===== src/rtl/bit_packer.sv =====
// bit_packer: serial bit stream to WIDTH-bit word packer; BIT_PACKER_MSB_FIRST_EN selects MSB-first packing
module bit_packer #(
    parameter int WIDTH = 8
) (
    input  logic                       clk,
    input  logic                       rst,
    input  logic                       bit_in,
    input  logic                       bit_valid,
    output logic                       bit_ready,
    input  logic                       flush,
    output logic [WIDTH-1:0]           word_out,
    output logic [$clog2(WIDTH+1)-1:0] word_bits,
    output logic                       word_valid,
    input  logic                       word_ready
);
    localparam int CW = $clog2(WIDTH+1);

    typedef enum logic {FILL, HOLD} state_t;

    state_t           state, state_nxt;
    logic [WIDTH-1:0] buffer, buffer_nxt, word_out_nxt, onehot, fill_buf;
    logic [CW-1:0]    count, count_nxt, word_bits_nxt, fill_cnt;
    logic             word_valid_nxt, bit_ready_nxt, accept, done;

`ifdef BIT_PACKER_MSB_FIRST_EN
    assign onehot = {1'b1, {(WIDTH-1){1'b0}}} >> count;
`else
    assign onehot = {{(WIDTH-1){1'b0}}, 1'b1} << count;
`endif

    assign accept   = bit_valid && bit_ready;
    assign fill_buf = buffer | ((accept && bit_in) ? onehot : '0);
    assign fill_cnt = count + CW'(accept);
    assign done     = (state == FILL) && ((accept && fill_cnt == CW'(WIDTH)) || (flush && fill_cnt != '0));

    // next state: collect bits in FILL, present the word in HOLD until the consumer takes it
    always_comb begin
        state_nxt      = state;
        buffer_nxt     = buffer;
        count_nxt      = count;
        word_out_nxt   = word_out;
        word_bits_nxt  = word_bits;
        word_valid_nxt = word_valid;
        bit_ready_nxt  = bit_ready;
        if (state == FILL) begin
            buffer_nxt     = fill_buf;
            count_nxt      = fill_cnt;
            state_nxt      = done ? HOLD : FILL;
            word_out_nxt   = done ? fill_buf : word_out;
            word_bits_nxt  = done ? fill_cnt : word_bits;
            word_valid_nxt = done;
            bit_ready_nxt  = !done;
        end else if (word_ready) begin
            state_nxt      = FILL;
            buffer_nxt     = '0;
            count_nxt      = '0;
            word_out_nxt   = '0;
            word_bits_nxt  = '0;
            word_valid_nxt = 1'b0;
            bit_ready_nxt  = 1'b1;
        end
    end

    // state and output registers with asynchronous clear
    always_ff @(posedge clk or posedge rst) begin
        if (rst) begin
            state      <= FILL;
            buffer     <= '0;
            count      <= '0;
            word_out   <= '0;
            word_bits  <= '0;
            word_valid <= 1'b0;
            bit_ready  <= 1'b0;
        end else begin
            state      <= state_nxt;
            buffer     <= buffer_nxt;
            count      <= count_nxt;
            word_out   <= word_out_nxt;
            word_bits  <= word_bits_nxt;
            word_valid <= word_valid_nxt;
            bit_ready  <= bit_ready_nxt;
        end
    end
endmodule

===== config.mk =====
export PLATFORM = ihp-sg13g2
export DESIGN_NAME = bit_packer
export DESIGN_NICKNAME = d
export VERILOG_FILES = /design/src/rtl/bit_packer.sv
export SDC_FILE = /design/constraint.sdc
export NUM_CORES = 1
export LEC_CHECK = 0
export ABC_AREA = 1
export ABC_CLOCK_PERIOD_IN_PS = 1200
export BUFFER_PORTS_ARGS = -buffer_cell sg13g2_buf_2
export CAP_MARGIN = 25
export CORE_ASPECT_RATIO = 1.2
export CORE_MARGIN = 20
export CORE_UTILIZATION = 45
export CTS_BUF_LIST = sg13g2_buf_16
export DETAILED_ROUTE_END_ITERATION = 12
export PLACE_DENSITY = 0.66
export SKIP_LAST_GASP = 1
export SLEW_MARGIN = 20
export SYNTH_ARGS = -nofsm -noshare
export SYNTH_HDL_FRONTEND = slang
export SYNTH_SLANG_ARGS = --single-unit

===== constraint.sdc =====
create_clock -name clk -period 1.2 [get_ports clk]
set_input_delay 0.12 -clock clk [delete_from_list [all_inputs] [get_ports clk]]
set_output_delay 0.12 -clock clk [all_outputs]
set_load 0.02 [all_outputs]

==> metrics.md, run 1 <==
| Metric | Value |
|---|---|
| Clock tree buffer depth | `2` |
| Clk sinks | `27` |
| Final global-route overflow total | `0` |
| Most common cell in the netlist | `nand3_1` |
| PD cells | `1272 nW/um2` |
| Synthesized cell area | `2419 um2` |
| Sequential area share after synthesis | `0.5469` |
| Total track usage | `0.04541` |
| CP arrival | `1110 ps` |
| Fmax | `0.9165 GHz` |
| Crit Path Max Fanout | `5` |
| Area of the multi-input gates | `847.3 um2` |
| CTS tree | `built` |
| Leak pwr | `0.1515 uW` |
| Core Util, Final | `0.5712` |
| # diodes | `0` |
| Io pins | `20` |
| Number of global-route vias before repair | `1148` |
| Layout cell share with drive strength beyond 1 | `0.1959` |
| Top delay family on crit path | `simple AND/OR/NAND/NOR gates` |
| Maxcap violations | `0` |
| Layout area overhead | `19.13%` |
| Worst-skew pair later-pin latency | `130 ps` |
| Crit-path max cell delay | `200 ps` |
| Uppermost layer routed | `Metal4` |
| Post-synth net total | `161` |
| Wire length on Metal4 | `26 um` |
| Hold_buf cts | `0` |
| Synth top area share | `0.5469` |
| Port Buffers | `19` |
| Buf+Inv Stages, Crit Path | `2` |
| Routed length on Metal3 | `1753 um` |
| Via/cell ratio | `5.552` |
| Post-Route Skew | `1.470 ps` |
| Total Wirelength | `3945 um` |
| Slew Limit Fails | `0` |
| Routed Metal2 length | `2165 um` |
| Initial Util | `0.4795` |
| Max-fanout violation count | `0` |
| Largest net degree at the start of global routing | `9` |
| Row cnt | `20` |
| H-tree level count | `2` |
| Antenna violations before repair | `0` |
| Tightest hold margin | `181.4 ps` |
| Tap cells | `0` |
| Syn Area/Cell | `15.60 um2` |
| Critical path type | `flop to flop` |
| Placer Congestion | `0.4679` |
| Die height | `120.3 um` |
| Drt first pass iters | `4` |
| Most frequent cells after synthesis | `nand3_1, dfrbpq_1, inv_1, nand2_1, o21ai_1` |
| Pwr Total | `3665 uW` |
| Yosys warnings | `1` |
| Final worst slack | `108.8 ps` |
| Area leader, netlist | `dfrbpq_1` |
| Netlist cell types | `17` |
| Global-route wire length before repair | `6249 um` |
| RSZ-0062 raised after global routing | `yes` |
| Post-Route Setup TNS | `0 ps` |
| Die width | `106.9 um` |
| Type of origin of the critical path | `flop` |
| Crit. End Element | `flop` |
| FF/Latch Area | `1328 um2` |
| Relative slew slack | `0.9116` |
| Top FF cell, synth | `dfrbpq_1` |
| Fillcell total | `288` |
| Initial DRC count | `18` |
| Worst slack, placed | `41.91 ps` |
| Post-synthesis sequential element count | `27` |
| DR WL/cell | `20.34 um` |
| Cts bufs inserted | `5` |
| Slowest cell on crit path | `dfrbpq_2` |
| Fin nets | `201` |
| Clock-pin slew on the worst setup and hold paths | `20 ps` |
| R2r setup slk | `110 ps` |
| Hpwl dp | `3127 um` |
| Routed vias | `1077` |
| Core box area | `5044 um2` |
| Residual DRC count | `0` |
| Worst-margin pin slew | `221.6 ps` |
| Die area | `12860 um2` |
| Period Utilization, post-route | `0.9093` |
| Worst path required time | `1220 ps` |
| Peak VDD IR | `0.01333 V` |
| Synth area leaders | `dfrbpq_1, nand3_1, nand2_1, inv_1, o21ai_1` |
| Root Driver | `buf_16` |
| Mapped Cells | `155` |
| Post-route minimum period | `1091 ps` |
| Final hold vios | `0` |
| Crit path cell chain | `nand2_2, nor2_2, inv_1, nand2_1, nand2_1, nor2_1, nand2_2, nand2_2, buf_1, nand3_1, nand2_1` |
| HP Class | `input port to flop` |
| Final setup fails | `0` |
| Outcome | `completed` |
| Number of nets with antenna violations after routing | `0` |
metrics by stage:
step | instance area [um2] | cells
after detailed placement | 2605 | 183
after floorplan | 2419 | 155
after global placement | 2605 | 183
after global routing | 2881 | 194
final | 2881 | 194
after CTS | 2838 | 189
where the power goes:
| group | internal (uW) | switching (uW) | total [uW] |
|---|---|---|---|
| clock network | 609 | 243 | 852 |
| registers | 1710 | 116 | 1830 |
| logic | 358 | 628 | 986 |
state kept, by name (all words and copies together) (netlist names):
register,cells
buffer,8
word_bits,4
count,4
word_out,8
state,1
bit_ready,1
word_valid,1
area by class of cell:
class / count / share of cell area
clock buffer: 5 / 0.07872
sequential: 27 / 0.4610
clock inverter: 1 / 0.001889
inverter: 27 / 0.05101
multi-input combinational: 95 / 0.2941
timing repair buffer: 39 / 0.1134
cell usage in the layout, fill, tap and decap left out:
| master | Yosys | final |
|---|---|---|
| a21oi_1 | 9 | 9 |
| buf_1 | 1 | 18 |
| buf_16 | 0 | 5 |
| buf_2 | 1 | 20 |
| buf_4 | 1 | 1 |
| dfrbpq_1 | 27 | 24 |
| dfrbpq_2 | 0 | 3 |
| inv_1 | 27 | 28 |
| nand2_1 | 21 | 21 |
| nand2_2 | 5 | 5 |
| nand2b_1 | 3 | 3 |
| nand3_1 | 29 | 29 |
| nand3b_1 | 2 | 2 |
| nor2_1 | 6 | 6 |
| nor2_2 | 4 | 4 |
| nor3_1 | 1 | 1 |
| o21ai_1 | 13 | 13 |
| xnor2_1 | 2 | 2 |
layer usage:
layer	vias up	global-route usage
Metal5	-	0
Metal2	477	0.1114
Metal4	0	0
Metal1	594	-
Metal3	6	0.07433
what timing repair did:
item	4_1_cts	5_1_grt
setup buffers	0	5
setup endpoints to repair	0	10
hold endpoints to repair	0	0
resized for setup	0	4
worst reg2reg max path: cells and delay by family, from the launching register on:
kind,cells,stage delay (ps)
and+or+nand+nor,9,620
DFF,1,200
buffers and inverters,2,150
cells by family after synthesis:
kind of cell,count (synthesis),synth area share
AOI/OAI and AO/OA,22,0.08252
DFF,27,0.5469
and+or+nand+nor,71,0.2558
xor gates and xnor gates,2,0.01200
buffers and inverters,33,0.1028
final timing paths:
kind	start	to	cells past startpoint
min in group asynchronous	rst	word_out[3]	2
worst max register to register	count[0]	word_bits[3]	11
worst min-delay path	word_ready	buffer[5]	2
worst min register to register	word_out[4]	word_out[4]	2
worst max-delay path	count[0]	word_bits[3]	11
max in group asynchronous	rst	word_valid	3
No activity file was read; power rests on OpenSTA's default activity.
==> run 2: changes to the inputs <==
--- a/config.mk
+++ b/config.mk
@@ -5,8 +5,7 @@
 export SDC_FILE = /design/constraint.sdc
 export NUM_CORES = 1
 export LEC_CHECK = 0
-export ABC_AREA = 1
-export ABC_CLOCK_PERIOD_IN_PS = 1200
+export ABC_CLOCK_PERIOD_IN_PS = 1300
 export BUFFER_PORTS_ARGS = -buffer_cell sg13g2_buf_2
 export CAP_MARGIN = 25
 export CORE_ASPECT_RATIO = 1.2
==> constraint.sdc (replaced) <==
create_clock -name clk -period 1.3 [get_ports clk]
set_input_delay 0.13 -clock clk [delete_from_list [all_inputs] [get_ports clk]]
set_output_delay 0.13 -clock clk [all_outputs]
set_load 0.02 [all_outputs]
==> metrics.md, run 2 <==
| Metric | Value |
|---|---|
| Outcome | `completed` |
| Routed length on Metal3 | `1651 um` |
| CP arrival | `1220 ps` |
| Mapped Cells | `133` |
| Synth top area share | `0.5392` |
| Clock tree buffer depth | `2` |
| Total Wirelength | `3903 um` |
| Routed Metal2 length | `2215 um` |
| Buf+Inv Stages, Crit Path | `1` |
| Period Utilization, post-route | `0.9270` |
| Most frequent cells in the layout | `dfrbpq_1, buf_2, and2_1, buf_1` |
| Most common cell after layout, fill and taps aside | `dfrbpq_1` |
| Initial DRC count | `35` |
| Slowest cell on crit path | `or3_2` |
| Part of the power in registers | `0.501` |
| Core box area | `5080 um2` |
| Hpwl dp | `3098 um` |
| Final hold vios | `0` |
| Clock power frac | `0.261` |
| Leak pwr | `0.1552 uW` |
| Post-Route Skew | `1.342 ps` |
| Comb power frac | `0.238` |
| Final setup fails | `0` |
| PD cells | `1057 nW/um2` |
| Post-route minimum period | `1205 ps` |
| Worst-skew pair later-pin latency | `130 ps` |
| Core Util, Final | `0.5618` |
| Port Buffers | `19` |
| Compound-cell area share of the yosys netlist | `0.1243` |
| Slew Limit Fails | `0` |
| Routed vias | `972` |
| Initial Util | `0.4829` |
| Sw Share | `0.2341` |
| Most common cell in the netlist | `dfrbpq_1` |
| Fin nets | `171` |
| Post-synthesis sequential element count | `27` |
| Top delay family on crit path | `simple AND/OR/NAND/NOR gates` |
| Crit Path Max Fanout | `7` |
| Int Pwr | `2311 uW` |
| Post-Route Setup TNS | `0 ps` |
| Post-CTS setup buffers | `0` |
| Worst r2r src | `bit_ready` |
| Crit path to | `word_out[6]` |
| Die height | `120.9 um` |
| Area leader, netlist | `dfrbpq_1` |
| Via/cell ratio | `5.927` |
| Crit. Startpoint | `bit_ready` |
| Post-synth net total | `139` |
| Root Driver | `buf_16` |
| Layout cell share with drive strength beyond 1 | `0.2012` |
| Layout Cell Area excl Fill | `2854 um2` |
| # diodes | `0` |
| Final cell count without fillers | `164` |
| Final global-route overflow total | `0` |
| Wire length on Metal4 | `36 um` |
| XOR/XNOR Fraction of Synth Area | `0.01775` |
| Total track usage | `0.04496` |
| Cts repair resizes | `0` |
| Worst r2r path cells | `5` |
| Yosys warnings | `1` |
| Global-route wire length before repair | `6271 um` |
| Residual DRC count | `0` |
| Cts bufs inserted | `5` |
| RSZ-0062 raised after global routing | `no` |
| Cell Area, Placed | `2622 um2` |
| Drt first pass iters | `4` |
| H-tree level count | `2` |
| Clk sinks | `27` |
| Antenna violations before repair | `0` |
| Clock-pin slew on the worst setup and hold paths | `20 ps` |
| Placed instance count | `158` |
| Worst-margin pin slew | `256.5 ps` |
| Netlist cell types | `25` |
| HP Class | `input port to flop` |
| Crit-path max cell delay | `220 ps` |
| Layout area overhead | `16.35%` |
| Die width | `107.4 um` |
| Worst path required time | `1310 ps` |
| Critical path type | `flop to flop` |
| Maxcap violations | `0` |
| DR WL/cell | `23.80 um` |
| Sequential area share after synthesis | `0.5392` |
| Post-synthesis simple-gate area fraction | `0.1827` |
| Relative slew slack | `0.8977` |
| Largest net degree at the start of global routing | `9` |
| Worst flop-to-flop path endpoint | `word_out[6]` |
| Crit path cell chain | `nand3_1, or3_2, a21oi_2, buf_1, mux2_2` |
| Mux contribution to synthesized area | `0.08432` |
| Most frequent cells after synthesis | `dfrbpq_1, and2_1, a21o_1, o21ai_1` |
| Largest regs | `buffer x8, word_out x8` |
| Io pins | `20` |
| Peak VDD IR | `0.004925 V` |
| Max-fanout violation count | `0` |
| Number of global-route vias before repair | `1043` |
| Largest family of logic cells by synthesized area | `simple AND/OR/NAND/NOR gates` |
| Synthesized cell area | `2453 um2` |
| Critical path depth | `5` |
| Tightest hold margin | `247.5 ps` |
| Die area | `12980 um2` |
| Crit. End Element | `flop` |
| Fillcell total | `285` |
| CTS tree | `built` |
| R2r setup slk | `90 ps` |
| Type of origin of the critical path | `flop` |
| Fmax | `0.8298 GHz` |
| Row cnt | `20` |
| Hold_buf cts | `0` |
| Tap cells | `0` |
| Number of nets with antenna violations after routing | `0` |
| Placer Congestion | `0.4849` |
| Top FF cell, synth | `dfrbpq_1` |
| Synth area leaders | `dfrbpq_1, and2_1, a21o_1, mux2_1, o21ai_1` |
| Switching pwr | `706.3 uW` |
| Hold Path Depth | `3` |
| Syn Area/Cell | `18.44 um2` |
==> run 2: cell types whose count changed after synthesis, sizes merged, moves of 4 or more <==
cell	change
mux2	+11
a21o	+10
nand3	-28
and2	+18
nand2	-21
inv	-19
nor3	+4
==> run 2: worst min-delay path by stage <==
stage                from   endpoint  slack, ps
2_1_floorplan   buffer[7]  buffer[7]        260
5_1_grt        word_ready  buffer[4]        270
4_1_cts         bit_valid   count[2]        240
6_report        bit_valid   count[2]        250
3_5_place_dp    buffer[1]  buffer[1]        270
3_3_place_gp    buffer[1]  buffer[1]        270
==> run 2: cell type report <==
class / instances / area [um2] / share of cell area
Clock buffer: 5 / 226.8 / 0.07947
Multi-Input combinational cell: 93 / 1003 / 0.3516
Inverter: 8 / 43.55 / 0.01526
Timing Repair Buffer: 30 / 252.2 / 0.08837
Clock inverter: 1 / 5.443 / 0.001907
Sequential cell: 27 / 1323 / 0.4634
==> run 2: power groups by stage <==
stage | clock (uW) | sequential, uW | combinational [uW]
finish | 788 | 1510 | 718
detailed placement | 0 | 1520 | 723
floorplan | 0 | 1550 | 518
CTS | 801 | 1510 | 728
global route | 829 | 1530 | 793
global placement | 0 | 1510 | 724
==> run 2: stage by stage <==
step / total power [uW] / setup slack [ps]
2_1_floorplan: 2069 / 142.0
3_3_place_gp: 2237 / 139.6
3_5_place_dp: 2243 / 99.37
4_1_cts: 3042 / 88.13
5_1_grt: 3151 / 25.11
6_report: 3017 / 94.93
==> run 2: cell families after synthesis <==
group,count (synthesis)
buf+inv,13
simple gates,50
mux,11
compound gates,29
xor+xnor,3
flops,27
==> run 2: tightest hold or removal path: cells and delay by family <==
family / cells / cell delay, ps
AO/OA/AOI/OAI: 1 / 70
buffers and inverters: 1 / 70
AND/OR/NAND/NOR: 1 / 80
==> run 2: per-layer routing <==
layer   vias up  share of wire  track usage
Metal1      533              -            -
Metal2      434           0.57       0.1202
Metal3        5           0.42      0.06595
Metal4        0         0.0092            0
Metal5        -              0            0
==> run 3: changes to the inputs <==
--- a/config.mk
+++ b/config.mk
@@ -5,10 +5,10 @@
 export SDC_FILE = /design/constraint.sdc
 export NUM_CORES = 1
 export LEC_CHECK = 0
+export ABC_AREA = 1
 export ABC_CLOCK_PERIOD_IN_PS = 1300
 export BUFFER_PORTS_ARGS = -buffer_cell sg13g2_buf_2
 export CAP_MARGIN = 25
-export CORE_ASPECT_RATIO = 1.2
 export CORE_MARGIN = 20
 export CORE_UTILIZATION = 45
 export CTS_BUF_LIST = sg13g2_buf_16
==> metrics.md, run 3 (same netlist as run 1, synthesis figures left out) <==
| Metric | Value |
|---|---|
| Outcome | `completed` |
| Clock power frac | `0.240` |
| Grt Metal2 use | `0.1188` |
| Worst flop-to-flop path endpoint | `word_out[2]` |
| Fillcell total | `280` |
| Core Util, Final | `0.5640` |
| Switching pwr | `890.7 uW` |
| Cell Area, Placed | `2567 um2` |
| Tightest hold margin | `245.2 ps` |
| HP Class | `input port to flop` |
| Final hold vios | `0` |
| Most frequent cells in the layout | `nand3_1, inv_1, dfrbpq_1, buf_2, nand2_1` |
| Routed Metal2 length | `2044 um` |
| Type of origin of the critical path | `flop` |
| DR WL/cell | `20.70 um` |
| Die height | `113.3 um` |
| Clock tree buffer depth | `2` |
| Cts bufs inserted | `5` |
| Port Buffers | `19` |
| Post-CTS setup buffers | `0` |
| Crit. End Element | `flop` |
| CP arrival | `1190 ps` |
| Clk sinks | `27` |
| Largest regs | `buffer x8, word_out x8` |
| Int Pwr | `2417 uW` |
| Leak pwr | `0.1502 uW` |
| Routed length on Metal3 | `1742 um` |
| Drt first pass iters | `4` |
| Clock-pin slew on the worst setup and hold paths | `20 ps` |
| GRT busiest layer | `Metal2` |
| Post-Route Skew | `1.017 ps` |
| Io pins | `20` |
| Metal4 Use GR | `0` |
| Sw Share | `0.2693` |
| Total track usage | `0.04593` |
| Root Driver | `buf_16` |
| Post-route minimum period | `1172 ps` |
| Via/cell ratio | `5.685` |
| H-tree level count | `2` |
| Worst r2r path cells | `10` |
| Period Utilization, post-route | `0.9019` |
| Placer Congestion | `0.4811` |
| Wire length on Metal4 | `21 um` |
| Worst-margin pin slew | `214.7 ps` |
| Total Wirelength | `3809 um` |
| Post-Route Setup TNS | `0 ps` |
| Layout cell share with drive strength beyond 1 | `0.1957` |
| Residual DRC count | `0` |
| Layout Cell Area excl Fill | `2800 um2` |
| Worst path required time | `1320 ps` |
| CTS tree | `built` |
| Hpwl dp | `3030 um` |
| Row cnt | `18` |
| Die width | `113.3 um` |
| Global-route wire length before repair | `6415 um` |
| Peak VDD IR | `0.005093 V` |
| Initial DRC count | `53` |
| Final global-route overflow total | `0` |
| Relative slew slack | `0.9144` |
| RSZ-0062 raised after global routing | `no` |
| Largest net degree at the start of global routing | `9` |
| Number of global-route vias before repair | `1118` |
| Cts repair resizes | `0` |
| Die area | `12840 um2` |
| Part of the power in registers | `0.510` |
| Tap cells | `0` |
| FF/Latch Area | `1323 um2` |
| R2r setup slk | `130 ps` |
| Slew Limit Fails | `0` |
| Antenna violations before repair | `0` |
| Area of the multi-input gates | `847.3 um2` |
| Metal3 Track Usage GR | `0.07098` |
| Initial Util | `0.4872` |
| Crit. Startpoint | `bit_ready` |
| Worst r2r src | `bit_ready` |
| Fmax | `0.8529 GHz` |
| Number of nets with antenna violations after routing | `0` |
| Worst-skew pair later-pin latency | `130 ps` |
| Fin nets | `191` |
| Hold_buf cts | `0` |
| Maxcap violations | `0` |
| Crit Path Max Fanout | `8` |
| Critical path type | `flop to flop` |
| PD cells | `1181 nW/um2` |
| Routed vias | `1046` |
| Layout area overhead | `15.75%` |
| Max-fanout violation count | `0` |
| Final setup fails | `0` |
| Core box area | `4964 um2` |
| Comb power frac | `0.250` |
| # diodes | `0` |
| Most common cell after layout, fill and taps aside | `nand3_1` |
| Crit path to | `word_out[2]` |
## run 3: cell count changes in the layout (fill, tap and decap cells not counted), moves of 3 or more
cell	change
a21o_1	-10
mux2_1	-7
nor2_2	+4
and2_1	-18
buf_2	+3
mux2_2	-4
inv_1	+19
nand2_2	+4
o21ai_1	+3
nand2_1	+17
buf_1	-4
nor3_1	-4
nand3_1	+28
## run 3: area by class of cell
| cell class | instances | area share |
|---|---|---|
| clock inverter | 1 | 0.001944 |
| timing repair buffer | 29 | 0.08944 |
| clock buffer | 5 | 0.08101 |
| sequential | 27 | 0.4725 |
| inverter | 27 | 0.05249 |
| multi-input combinational | 95 | 0.3027 |
## run 3: through the flow
step | power (uW) | setup WS, ps | instances
global placement | 2527 | 158.6 | 178
floorplan | 2329 | 231.3 | 155
detailed placement | 2536 | 134.6 | 178
CTS | 3344 | 121.0 | 184
finish | 3308 | 127.5 | 184
global route | 3505 | 6.696 | 184
## run 3: how the worst min path moves through the flow
stage | depth (start not counted) | end | start | slack (ps)
CTS | 3 | buffer[7] | word_ready | 240
global placement | 2 | word_out[5] | word_out[5] | 280
floorplan | 2 | buffer[7] | bit_in | 270
finish | 3 | buffer[7] | word_ready | 250
global route | 3 | buffer[7] | word_ready | 250
detailed placement | 2 | word_out[6] | word_out[6] | 280
## run 3: critical path, stage by stage (launching register included)
cell and delay, ps:
dfrbpq_1 210, nand2_2 80, nor2_2 100, nand2_2 70, nor2_2 70, nor2_2 50, nor2_2 100, nand2_2 130
buf_2 140, nand3_1 40, nand2_1 50
## run 3: metal layers
metal,vias to the layer above,part of all wire
Metal5,-,0
Metal4,0,0.0055
Metal3,10,0.46
Metal2,461,0.54
Metal1,575,-
## run 3: power by group through the flow
| stage | logic, uW | clock network [uW] | registers, uW |
|---|---|---|---|
| 6_report | 828 | 792 | 1690 |
| 5_1_grt | 956 | 835 | 1710 |
| 4_1_cts | 849 | 803 | 1690 |
| 3_5_place_dp | 835 | 0 | 1700 |
| 3_3_place_gp | 835 | 0 | 1690 |
| 2_1_floorplan | 578 | 0 | 1750 |
